**config.mk**
```make
export PLATFORM = asap7
export DESIGN_NAME = vector_sequencer
export DESIGN_NICKNAME = d
export VERILOG_FILES = /design/src/rtl/vector_sequencer.sv
export SDC_FILE = /design/constraint.sdc
export NUM_CORES = 1
export LEC_CHECK = 0
export ABC_AREA = 0
export BUFFER_PORTS_ARGS = -buffer_cell BUFx4_ASAP7_75t_R
export CAP_MARGIN = 20
export CORE_ASPECT_RATIO = 1.25
export CORE_MARGIN = 2
export CORE_UTILIZATION = 30
export CORNER = TC
export CTS_BUF_LIST = BUFx8_ASAP7_75t_R
export DETAILED_ROUTE_END_ITERATION = 6
export PLACE_DENSITY = 0.59
export SLEW_MARGIN = 20
export SYNTH_ARGS = -nofsm -noshare
export SYNTH_HDL_FRONTEND = slang
export SYNTH_SLANG_ARGS = --single-unit
export TNS_END_PERCENT = 5
```
**constraint.sdc**
```tcl
# times in ps, capacitances in fF
create_clock -name i_clk -period 650 [get_ports i_clk]
set_clock_uncertainty 5 [all_clocks]
set_input_delay 65 -clock i_clk [delete_from_list [all_inputs] [get_ports i_clk]]
set_output_delay 65 -clock i_clk [all_outputs]
set_load 2 [all_outputs]
```
**src/rtl/vector_sequencer.sv**
```systemverilog
// vector_sequencer: steps a combinational datapath through a stored stimulus
// list, captures each result into a result memory and keeps mismatch stats.
module vector_sequencer #(
  parameter int unsigned DIN_W  = 15,
  parameter int unsigned DOUT_W = 30,
  parameter int unsigned ADDR_W = 4,
  parameter int unsigned SETTLE = 1
) (
  input  logic              i_clk,
  input  logic              i_rst,
  input  logic              i_start,
  input  logic [ADDR_W:0]   i_num_vec,
  output logic [ADDR_W-1:0] o_vec_addr,
  input  logic [DIN_W-1:0]  i_vec_data,
  input  logic [DOUT_W-1:0] i_exp_data,
  input  logic [DOUT_W-1:0] i_cmp_mask,
  output logic [DIN_W-1:0]  o_dut_in,
  input  logic [DOUT_W-1:0] i_dut_out,
  output logic              o_res_we,
  output logic [ADDR_W-1:0] o_res_addr,
  output logic [DOUT_W-1:0] o_res_data,
  output logic              o_busy,
  output logic              o_done,
  output logic [ADDR_W:0]   o_mismatch_cnt,
  output logic              o_fail_valid,
  output logic [ADDR_W-1:0] o_first_fail
);

  // Settle counter only ever holds SETTLE-1 down to 0.
  localparam int unsigned CNT_W = (SETTLE > 1) ? $clog2(SETTLE) : 1;

  typedef enum logic [2:0] {
    S_IDLE,
    S_LOAD,
    S_SETTLE,
    S_CAPTURE,
    S_DONE
  } state_t;

  state_t              r_state;
  state_t              w_next;
  logic [CNT_W-1:0]    r_cnt;
  logic [ADDR_W-1:0]   r_vec_addr;
  logic [ADDR_W:0]     r_num_vec;
  logic [DOUT_W-1:0]   r_cmp_mask;
  logic [DIN_W-1:0]    r_dut_in;
  logic                r_busy;
  logic                r_done;
  logic [ADDR_W:0]     r_mismatch_cnt;
  logic                r_fail_valid;
  logic [ADDR_W-1:0]   r_first_fail;

  logic                w_capture;
  logic                w_last;
  logic                w_mismatch;

  // State register.
  always_ff @(posedge i_clk or posedge i_rst) begin
    if (i_rst) begin
      r_state <= S_IDLE;
    end else begin
      r_state <= w_next;
    end
  end

  // Next-state decode plus the capture-cycle compare and result-port drive.
  always_comb begin
    w_next     = r_state;
    w_capture  = 1'b0;
    w_last     = ({1'b0, r_vec_addr} == (r_num_vec - (ADDR_W + 1)'(1)));
    w_mismatch = (((i_dut_out ^ i_exp_data) & r_cmp_mask) != '0);
    o_res_we   = 1'b0;
    o_res_addr = '0;
    o_res_data = '0;
    case (r_state)
      S_IDLE: begin
        if (i_start) begin
          w_next = (i_num_vec != '0) ? S_LOAD : S_DONE;
        end
      end
      S_LOAD: begin
        w_next = S_SETTLE;
      end
      S_SETTLE: begin
        if (r_cnt == '0) begin
          w_next = S_CAPTURE;
        end
      end
      S_CAPTURE: begin
        w_capture  = 1'b1;
        o_res_we   = 1'b1;
        o_res_addr = r_vec_addr;
        o_res_data = i_dut_out;
        w_next     = w_last ? S_DONE : S_LOAD;
      end
      S_DONE: begin
        w_next = S_IDLE;
      end
      default: begin
        w_next = S_IDLE;
      end
    endcase
  end

  // Run registers: address walk, settle timer, stimulus drive and statistics.
  always_ff @(posedge i_clk or posedge i_rst) begin
    if (i_rst) begin
      r_cnt          <= '0;
      r_vec_addr     <= '0;
      r_num_vec      <= '0;
      r_cmp_mask     <= '0;
      r_dut_in       <= '0;
      r_busy         <= 1'b0;
      r_done         <= 1'b0;
      r_mismatch_cnt <= '0;
      r_fail_valid   <= 1'b0;
      r_first_fail   <= '0;
    end else begin
      r_busy <= (w_next == S_LOAD) || (w_next == S_SETTLE) || (w_next == S_CAPTURE);
      r_done <= (w_next == S_DONE);
      case (r_state)
        S_IDLE: begin
          if (i_start) begin
            r_num_vec      <= i_num_vec;
            r_cmp_mask     <= i_cmp_mask;
            r_mismatch_cnt <= '0;
            r_fail_valid   <= 1'b0;
            r_first_fail   <= '0;
            r_vec_addr     <= '0;
          end
        end
        S_LOAD: begin
          r_dut_in <= i_vec_data;
          r_cnt    <= CNT_W'(SETTLE - 1);
        end
        S_SETTLE: begin
          if (r_cnt != '0) begin
            r_cnt <= r_cnt - CNT_W'(1);
          end
        end
        S_CAPTURE: begin
          if (w_mismatch) begin
            if (r_mismatch_cnt != '1) begin
              r_mismatch_cnt <= r_mismatch_cnt + (ADDR_W + 1)'(1);
            end
            if (!r_fail_valid) begin
              r_fail_valid <= 1'b1;
              r_first_fail <= r_vec_addr;
            end
          end
          if (!w_last) begin
            r_vec_addr <= r_vec_addr + ADDR_W'(1);
          end
        end
        default: begin
        end
      endcase
    end
  end

  assign o_vec_addr     = r_vec_addr;
  assign o_dut_in       = r_dut_in;
  assign o_busy         = r_busy;
  assign o_done         = r_done;
  assign o_mismatch_cnt = r_mismatch_cnt;
  assign o_fail_valid   = r_fail_valid;
  assign o_first_fail   = r_first_fail;

endmodule
```
# ---- Yosys cells after proc, flatten, opt, wreduce, memory -nomap -nowiden
# Cells that the tools add are included.
dict set report classes {
  reduce_logical 12
  n_mux 23
  n_addsub 4
  n_eq_ne 14
  bitwise 2
}
# operator count
set op_table {}
lappend op_table {{AND 30 bit} 1}
lappend op_table {{2-to-1 mux 30 bit} 1}
lappend op_table {{nonzero test 30 bit} 1}
lappend op_table {{XOR 30 bit} 1}
lappend op_table {{2-to-1 mux 4 bit} 5}
lappend op_table {{one-hot mux 4 bit (2 select lines)} 2}
lappend op_table {{2-to-1 mux 5 bit} 3}
lappend op_table {{equality test 3 x 2 -> 1 bit, second input constant} 4}
lappend op_table {{2-to-1 mux 3 bit} 4}
lappend op_table {{one-hot mux 3 bit (4 select lines)} 1}
lappend op_table {{!= test 2 bit, second input constant} 5}
lappend op_table {{one-hot mux 5 bit (2 select lines)} 1}
lappend op_table {{AND reduction 4 bit} 2}
lappend op_table {{equality test 3 x 1 -> 1 bit, second input constant} 2}
lappend op_table {{AND reduction 3 bit} 2}
lappend op_table {{adder 5 x 1 -> 5 bit, second input constant} 1}
lappend op_table {{equality test 4 x 5 -> 1 bit} 1}
lappend op_table {{!= test 5 bit, second input constant} 1}
lappend op_table {{nonzero test 5 bit} 1}
lappend op_table {{subtractor 5 x 1 -> 5 bit, second input constant} 1}
lappend op_table {{adder 4 x 1 -> 4 bit, second input constant} 1}
lappend op_table {{2-to-1 mux 1 bit} 4}
lappend op_table {{one-hot mux 1 bit (2 select lines)} 2}
lappend op_table {{nonzero test 2 bit} 2}
lappend op_table {{other kinds (5)} 6}
dict set report word_totals {
  regBits 70
  wordCells 66
  output_inout_bits 66
}

# ---- Longest topological paths before layout
# Gate-level depths: netlist (run 1).
dict set report logic_depth {
  ltp_word 7
  ltp_mapped 7
  mapped_depth_nobuf 6
}

# ---- Worst setup path before layout (run 1)
# No wires, ideal clock.
dict set report synth_timing {
  kind {reg2out}
  start {register o_done (netlist name)}
  end {output port o_res_addr[0]}
  t_required_ps 580.0
  setup_slack_ps 334.9
  t_arrival_ps 245.1
  stages_incl_launch_ff 7
  path_cell_list {DFFASRHQNx1 -> INVx3 -> OR3x2 -> INVx1 -> BUFx2 -> BUFx2 -> AND2x2}
}
# element line
set synth_lines {}
lappend synth_lines {{to (decl)} 20} ;# output logic [ADDR_W-1:0] o_res_addr,

==> results by group, run 1 <==
Cells and area
  • Fraction of final layout cells sized beyond drive strength 1: 53.66%
  • Area delta synth->final: 44.25%
  • Commonest non-fill, non-tap cell in the layout: BUFx4
  • NumNets Final: 736
  • Commonest cells after routing, fill and taps aside: 178 x BUFx4, 68 x DFFASRHQNx1, 68 x TIEHIx1, 53 x OA21x2, 42 x AND2x2
  • Diode insertion count for antenna repair: 0
  • Fraction of the core area covered by cells at the end of the flow: roughly 44%
  • Post-route design area: 82.23 sq um

Place
  • HPWL Detailed: 1312 um
  • Input/output buffers: 178
  • Post-Place Worst Slack: between 200 and 250 ps
  • Placed inst area: around 80 sq um
  • Weighted congestion at the end of routability-driven global placement: 0.5776

Synth
  • Mean area per synthesized cell: 0.1485 sq um
  • Async set-or-reset flop fraction in the synthesized netlist: between 90% and 100%
  • Number of flip-flops and latches in the synthesized netlist: 68
  • Mapped Cells: ~380
  • Yosys Warn Count: 1
  • Post-synth cell types: 32
  • Leading register cell type out of synthesis: DFFASRHQNx1
  • Register area share after synthesis: 45.22%
  • Post-Synthesis Cell Area: 57.01 sq um

Run status
  • Result of the run: completed

Floorplanning
  • Die area: 317.0 sq um
  • Placement row count: 56
  • Floorplan core area: 185.3 sq um
  • Starting utilization of the core area: 30.76%
  • Number of ports placed on the die boundary: 179
  • Height of the die: 19.41 um
  • Overall die width: around 16 um

Global routing
  • Vias in the first global route: 4379
  • Wire length of the first global-routing pass: ~2400 um
  • Total track usage: ~6.0%
  • Global route overflow: 0
  • Largest net degree at the start of global routing: 76

Timing
  • Crit path setup slack, layout: 169.7 ps
  • Number of hold violations in the final report: 0
  • Max Freq: about 2.1 GHz
  • Tightest Pin Transition: roughly 240 ps
  • Relative slew slack: 23.79%
  • Total negative slack for setup checks: 0 ps
  • Final max-slew violation count: 0
  • Final cycle utilization of the critical path: 73.90%
  • Crit path time final: 480.3 ps
  • # setup viols final: 0
  • Unrepaired setup endpoints after global routing: false

Drt
  • Routed wire length per instance: 2.142 um
  • Iter 0 DRT Violations: 50
  • DRC errors left: 0
  • Number of routed nets with antenna violations: 0
  • Mean number of vias per cell: 6.108
  • Initial DRT Pass Iterations: 4
  • Count of vias placed by the detailed router: approximately 4500
  • Total Routed Length: 1585 um

Clock network
  • Clock tree from TritonCTS: built
  • Clock slew seen by the registers of the worst setup and hold paths: about 15 ps
  • Total of cells resized after clock tree synthesis: 0
  • Cell chosen for the clock root: BUFx8
  • CTS Hold Bufs: 0
  • CTS max path bufs: 2
  • Clock latency of the later-clocked register in the worst-skew pair: roughly 54 ps
  • Number of CTS-inserted buffers: 9
  • Buffer count from post-CTS setup fixing: 0
  • Number of clock sinks: 68
  • H-Tree Depth: 3

Power
  • Combinational fraction of design power: 53.1%
  • Static power due to leakage: 0.06530 uW
  • Worst IR Drop VDD: 2032 uV
  • Total chip power: 753.6 uW
  • Seq pwr share: 33.6%
  • Net load switching power: roughly 270 uW
  • Proportion of power drawn by the clock network: approximately an eighth
  • Share of total power consumed by net switching: 35.43%
  • Cell area power density: 9164 nW/um^2
  • Cell-internal power: 486.5 uW

Setup path
  • Maximum net fanout on the critical path: 27
  • Register-to-register path setup slack: 272 ps
  • Kind of critical path: flip-flop to primary output
  • Crit path arrival time: 410 ps
  • Worst Path Required: between 500 and 600 ps
  • Crit end category: primary output
  • Startpoint type of the worst setup path: flip-flop
  • Cell depth of the worst flop-to-flop path: 5

Min path
  • Worst hold path cell count: 2
  • Kind of path behind the tightest hold check: primary input to flip-flop

Flow run
  • Count of max-cap constraint violations: 0
-- sequential cells by signal, indices dropped and copies added, names as in the netlist, 2 cells and up --
register / count
o_first_fail: 4
o_dut_in: 15
o_vec_addr: 4
r_cmp_mask: 30
r_state: 2
o_mismatch_cnt: 5
r_num_vec: 5
-- cell usage after synthesis, types with 6 or more instances --
master / instances / area, sq um
AO21x1: 21 / 1.837
DFFASRHQNx1: 68 / 25.78
OR3x1: 7 / 0.6124
NAND2x1: 40 / 3.499
OAI22x1: 16 / 2.333
AND2x2: 42 / 3.674
BUFx2: 19 / 1.385
AND3x1: 6 / 0.5249
OA21x2: 53 / 5.409
INVx1: 38 / 1.662
XNOR2x2: 34 / 5.453
-- per-layer routing --
layer,up-vias,global-route usage (%),wire length (um)
M2,2448,11.53,536
M3,303,10.16,650
M1,1688,-,-
M5,0,2.588,82
M6,0,0,0
M4,81,6.013,315
M7,-,0,0
-- worst paths after layout --
check                                     start               to
worst min register to register  o_first_fail[2]  o_first_fail[2]
worst min-delay path             i_cmp_mask[24]   r_cmp_mask[24]
min in group asynchronous                 i_rst     o_dut_in[14]
worst max-delay path                     o_done   o_res_data[12]
max in group asynchronous                 i_rst   r_cmp_mask[27]
worst max register to register       r_state[0]    r_cmp_mask[2]
-- final cells by class --
| class | instances | area, sq um |
|---|---|---|
| fill | 966 | 103.1 |
| multi-input combinational | 256 | 27.92 |
| sequential | 68 | 25.78 |
| timing repair buffer | 181 | 18.43 |
| tap | 112 | 3.266 |
| tie | 68 | 2.974 |
| clock buffer | 10 | 1.750 |
| inverter | 39 | 1.750 |
| clock inverter | 6 | 0.3645 |
-- power groups by stage --
stage | logic [uW] | clock network, uW | registers, uW
2_1_floorplan | 296 | 0 | 246
3_3_place_gp | 399 | 0 | 256
3_5_place_dp | 403 | 0 | 256
4_1_cts | 403 | 102 | 254
5_1_grt | 419 | 107 | 258
6_report | 400 | 100 | 254
-- worst max-delay path, cell delays in order (launching register included) --
cell and delay (ps):
DFFASRHQNx1 75, INVx3 14, OR3x2 49, INVx1 95, BUFx3 62, AND2x2 29, BUFx4 25
-- metrics by stage --
| step | hold WS, ps | instances |
|---|---|---|
| floorplan | 50.81 | 451 |
| global placement | 52.91 | 724 |
| detailed placement | 53.10 | 724 |
| CTS | 33.72 | 740 |
| global route | 32.55 | 740 |
| finish | 36.30 | 740 |
-- kinds of logic after synthesis --
group                  after synthesis  synth area share [%]
flip-flops                          68                 45.22
other                                1               0.07673
XOR/XNOR                            36                 10.13
buffers and inverters               59                 5.729
AO/OA/AOI/OAI                      108                 21.05
AND/OR/NAND/NOR                    112                 17.80
No activity file was read; power rests on OpenSTA's default activity.
==> run 2, diff against run 1 <==
==> constraint.sdc (replaced) <==
# times in ps, capacitances in fF
create_clock -name i_clk -period 480 [get_ports i_clk]
set_clock_uncertainty 5 [all_clocks]
set_input_delay 48 -clock i_clk [delete_from_list [all_inputs] [get_ports i_clk]]
set_output_delay 48 -clock i_clk [all_outputs]
set_load 2 [all_outputs]
==> run 2 against run 1 <==
  * Register-to-register slack got worse by 130 ps
  * Final cell count rose by 0.14%
  * First-iteration DRC count rose by 70%
  * Critical path depth unchanged
==> results by group, run 2 (synthesis results as in run 1) <==
Floorplanning
  • Number of ports placed on the die boundary: ~180
  • Placement row count: 56
  • Overall die width: roughly 16 um
  • Die area: 317.0 sq um
  • Floorplan core area: 185.3 sq um
  • Height of the die: 19.41 um
  • Starting utilization of the core area: 30.76%

Drt
  • Routed wire length per instance: 2.134 um
  • Count of vias placed by the detailed router: 4421
  • Total Routed Length: about 1600 um
  • Iter 0 DRT Violations: 85
  • M2 routed wirelength after detailed routing: 553 um
  • Total length of routed M4 wires: 303 um
  • Initial DRT Pass Iterations: 4
  • DRC errors left: 0
  • Mean number of vias per cell: 5.966
  • Routed wire length on M3: approximately 650 um
  • Number of routed nets with antenna violations: 0

Cells and area
  • Sequential standard cell area: 25.78 sq um
  • Area delta synth->final: 44.45%
  • Fraction of final layout cells sized beyond drive strength 1: 53.90%
  • Multi-input gate area: 27.92 sq um
  • Diode insertion count for antenna repair: 0
  • Max reg flops: 30
  • Commonest non-fill, non-tap cell in the layout: BUFx4
  • # fillers: 919
  • Register containing the most flip-flops in the final layout: r_cmp_mask
  • Commonest cells after routing, fill and taps aside: 178 x BUFx4, 68 x DFFASRHQNx1, 68 x TIEHIx1, 53 x OA21x2, 42 x AND2x2
  • NumNets Final: 737

Global routing
  • Global route overflow: 0
  • Vias in the first global route: about 4300
  • Largest net degree at the start of global routing: 76
  • Total track usage: 5.978%
  • Wire length of the first global-routing pass: 2391 um

Timing
  • Max Freq: 2.677 GHz
  • # setup viols final: 0
  • Number of hold violations in the final report: 0
  • Unrepaired setup endpoints after global routing: false
  • Relative slew slack: between 20% and 30%
  • Tightest Pin Transition: 230.4 ps
  • Crit path time final: around 370 ps
  • Final cycle utilization of the critical path: around 78%
  • Final max-slew violation count: 0
  • Total negative slack for setup checks: 0 ps

Clock network
  • Cell chosen for the clock root: BUFx8
  • Clock slew seen by the registers of the worst setup and hold paths: 17 ps
  • Number of CTS-inserted buffers: 9
  • CTS Hold Bufs: 0
  • CTS max path bufs: 2
  • Buffer count from post-CTS setup fixing: 0
  • Number of clock sinks: 68
  • Total of cells resized after clock tree synthesis: 0
  • H-Tree Depth: 3
  • Clock tree from TritonCTS: built
  • Clock latency of the later-clocked register in the worst-skew pair: 54 ps

Power
  • Total chip power: 1021 uW
  • Static power due to leakage: 0.06555 uW
  • Cell area power density: roughly 12000 nW/um^2
  • Worst IR Drop VDD: 2913 uV

Setup path
  • Register-to-register path setup slack: 139 ps
  • Worst Path Required: 427 ps
  • Worst r2r src: r_state[0]
  • Maximum net fanout on the critical path: 26
  • Crit path arrival time: about 320 ps
  • Crit end category: primary output
  • Startpoint type of the worst setup path: flip-flop
  • Reg-to-Reg End: r_num_vec[0]
  • Capture point of the critical path: o_res_data[24]
  • Kind of critical path: flip-flop to primary output
  • Cell depth of the worst flop-to-flop path: 5
  • CP startpoint: o_done

Flow run
  • Count of max-cap constraint violations: 0

Run status
  • Result of the run: completed

Place
  • Input/output buffers: 178
  • HPWL Detailed: approximately 1300 um
  • Weighted congestion at the end of routability-driven global placement: ~0.57

Min path
  • Kind of path behind the tightest hold check: primary input to flip-flop
run 2: worst min-delay path by stage:
stage,startpoint,end,slack (ps),cells after the start
2_1_floorplan,o_first_fail[0],o_first_fail[0],51,1
3_3_place_gp,o_first_fail[3],o_first_fail[3],53,1
3_5_place_dp,o_first_fail[1],o_first_fail[1],54,1
4_1_cts,i_cmp_mask[17],r_cmp_mask[17],17,2
5_1_grt,i_cmp_mask[17],r_cmp_mask[17],15,2
6_report,i_cmp_mask[17],r_cmp_mask[17],18,2
run 2: per-stage QoR:
stage                     util (%)  hold slack, ps  instances  setup slack (ps)  cell area (sq um)
after floorplan                  -           50.81        451             174.1              59.94
after global placement       43.31           53.17        725             152.1              80.26
after detailed placement     43.31           53.76        725             145.8              80.26
after CTS                    44.43           16.96        741             106.8              82.35
after global routing         44.43           14.57        741             96.59              82.35
final                        44.43           18.38        741             106.5              82.35
run 2: report_power, final:
| group | internal [uW] | switching, uW |
|---|---|---|
| logic | 305 | 237 |
| clock network | 69.0 | 65.4 |
| registers | 279 | 64.6 |
run 2: layer usage:
metal / part of all wire, % / track usage [%] / up-vias
M1: - / - / 1690
M2: 35 / 11.60 / 2334
M3: 41 / 9.986 / 316
M4: 19 / 5.964 / 79
M5: 4.7 / 2.438 / 2
M6: 0 / 0 / 0
M7: 0 / 0 / -
run 2: cell type report:
class | count | share of cell area, %
clock buffers | 9 | 1.912
inverters | 39 | 2.125
multi-input cells | 256 | 33.91
clock inverters | 7 | 0.6197
repair buffers | 182 | 22.56
well taps | 112 | 3.966
flip-flops and latches | 68 | 31.30
tie cells | 68 | 3.612
run 2: worst max-delay path: stages, from the launching register on:
cell and delay (ps):
DFFASRHQNx1 74, INVx3 14, OR3x2 49, INVx1 19, BUFx3 43, AND2x2 33, BUFx4 25
==> run 3, diff against run 2 <==
--- a/config.mk
+++ b/config.mk
@@ -14,7 +14,7 @@
 export CORNER = TC
 export CTS_BUF_LIST = BUFx8_ASAP7_75t_R
 export DETAILED_ROUTE_END_ITERATION = 6
-export PLACE_DENSITY = 0.59
+export PLACE_DENSITY = 0.61
 export SLEW_MARGIN = 20
 export SYNTH_ARGS = -nofsm -noshare
 export SYNTH_HDL_FRONTEND = slang
==> constraint.sdc (replaced) <==
# times in ps, capacitances in fF
create_clock -name i_clk -period 318 [get_ports i_clk]
set_clock_uncertainty 5 [all_clocks]
set_input_delay 31.8 -clock i_clk [delete_from_list [all_inputs] [get_ports i_clk]]
set_output_delay 31.8 -clock i_clk [all_outputs]
set_load 2 [all_outputs]
==> run 3 against run 2 <==
  * Sequential power up 47%
  * Die area did not move
  * Sequential share of layout area fell by 1.4 points
  * Register-to-register slack got worse by 130 ps
  * Critical endpoint is now o_res_data[15]
  * Final cell count increased by 5.3%
  * Routed wire length increased by 3.7%
  * First-iteration DRC count increased by 1.2%
  * Critical path type unchanged
  * Power rose by 60%
==> results by group, run 3 (synthesis results as in run 1) <==
Floorplanning
  • Number of ports placed on the die boundary: 179
  • Height of the die: 19.41 um
  • Floorplan core area: 185.3 sq um
  • Overall die width: between 15 and 20 um
  • Placement row count: 56
  • Die area: 317.0 sq um
  • Starting utilization of the core area: 30.76%

Timing
  • Unrepaired setup endpoints after global routing: true
  • Crit path time final: 312.2 ps
  • Tightest Pin Transition: 138.6 ps
  • Final max-slew violation count: 0
  • # setup viols final: 0
  • Total negative slack for setup checks: 0 ps
  • Max Freq: about 3.2 GHz
  • Final cycle utilization of the critical path: a little over nine tenths
  • Number of hold violations in the final report: 0
  • Relative slew slack: 56.69%
  • Crit path setup slack, layout: 5.812 ps

Place
  • Placed inst area: 81.17 sq um
  • Input/output buffers: 178
  • Weighted congestion at the end of routability-driven global placement: ~0.57
  • Post-Place Worst Slack: roughly 9 ps
  • HPWL Detailed: about 1300 um

Setup path
  • Startpoint type of the worst setup path: flip-flop
  • Critical Path Slowest Stage Cell: DFFASRHQNx1
  • Cell-by-cell trace of the critical path: INVx3, OR3x2, BUFx6f, INVx8, BUFx12f, AND2x2, BUFx4
  • Crit end category: primary output
  • Kind of critical path: flip-flop to primary output
  • Maximum net fanout on the critical path: 11
  • Worst Path Required: 281 ps
  • Delay of the slowest critical-path stage: 67 ps
  • Register-to-register path setup slack: roughly 8 ps
  • Crit path arrival time: 275 ps

Clock network
  • H-Tree Depth: 3
  • Number of CTS-inserted buffers: 9
  • CTS max path bufs: 2
  • Clock tree from TritonCTS: built
  • Clock latency of the later-clocked register in the worst-skew pair: 54 ps
  • Cell chosen for the clock root: BUFx8
  • Number of clock sinks: 68
  • Clock slew seen by the registers of the worst setup and hold paths: around 17 ps

Cells and area
  • Register containing the most flip-flops in the final layout: r_cmp_mask
  • Max reg flops: 30
  • Area delta synth->final: 51.46%
  • Commonest cells after routing, fill and taps aside: 178 x BUFx4, 68 x DFFASRHQNx1, 68 x TIEHIx1, 53 x OA21x2, 42 x AND2x2
  • Fraction of final layout cells sized beyond drive strength 1: between 50 and 60%
  • Post-route design area: 86.34 sq um
  • Commonest non-fill, non-tap cell in the layout: BUFx4
  • Diode insertion count for antenna repair: 0
  • NumNets Final: 776

Run status
  • Result of the run: completed

Flow run
  • Count of max-cap constraint violations: 0

Drt
  • Mean number of vias per cell: 5.936
  • Count of vias placed by the detailed router: 4630
  • Iter 0 DRT Violations: 86
  • DRC errors left: 0
  • Total Routed Length: about 1600 um
  • Number of routed nets with antenna violations: 0
  • Routed wire length per instance: between 2 and 2.5 um
  • Initial DRT Pass Iterations: 4

Power
  • Cell area power density: 18970 nW/um^2
  • Static power due to leakage: approximately 0.07 uW
  • Worst IR Drop VDD: 4153 uV

Global routing
  • Vias in the first global route: ~4400
  • Global route overflow: 0
  • Total track usage: 6.215%
  • Wire length of the first global-routing pass: 2470 um
  • Largest net degree at the start of global routing: 76

Min path
  • Kind of path behind the tightest hold check: primary input to flip-flop
-- run 3: path summary, 6_finish.rpt --
kind                                endpoint       startpoint  depth (start not counted)
max                           o_res_data[15]           o_done                          7
min                            r_cmp_mask[0]    i_cmp_mask[0]                          2
max reg2reg                o_mismatch_cnt[1]           o_done                          6
min reg2reg                  o_first_fail[3]  o_first_fail[3]                          1
max in group asynchronous  o_mismatch_cnt[2]            i_rst                          4
min in group asynchronous        o_dut_in[3]            i_rst                          3
-- run 3: what timing repair did --
action | 4_1_cts | 5_1_grt
gates resized for setup | 18 | 1
pin swaps | 1 | 1
setup endpoints to repair | 35 | 40
hold buffers | 1 | 22
gates cloned | 3 | 0
endpoints found under the hold margin | 2 | 22
setup buffers | 0 | 4
-- run 3: cell type report --
class	instances	area (sq um)
clock buffers	10	1.750
clock inverters	6	0.5832
fillers	936	99.00
inverters	39	1.852
multi-input cells	256	27.92
flip-flops and latches	68	25.78
well taps	112	3.266
tie cells	68	2.974
repair buffers	221	22.22
-- run 3: metal layers --
metal  GRT usage (%)  up-vias  wire length [um]
M7                 0        -                 0
M1                 -     1768                 -
M5             2.250        0                66
M6                 0        0                 0
M4             6.262       70               291
M2             11.41     2473               566
M3             11.08      319               715
-- run 3: stage by stage --
step	cells	util, %	hold slack [ps]	power, uW
after global placement	734	43.79	53.13	1364
after global routing	780	46.59	0.1722	1700
after CTS	754	45.52	0.2237	1635
after floorplan	451	-	37.47	1107
final	780	46.59	2.435	1638
after detailed placement	734	43.79	54.34	1373
-- run 3: critical path: cells and delay by family (launching register included) --
family                 cells  cell delay, ps
buffers and inverters      5              87
DFF                        1              67
and+or+nand+nor            2              61
-- run 3: power by group --
part / leakage (uW) / switching [uW] / internal (uW)
Combinational: 0.0556 / 391 / 516
Clock: 0.00310 / 107 / 117
Sequential: 0.0124 / 85.9 / 421
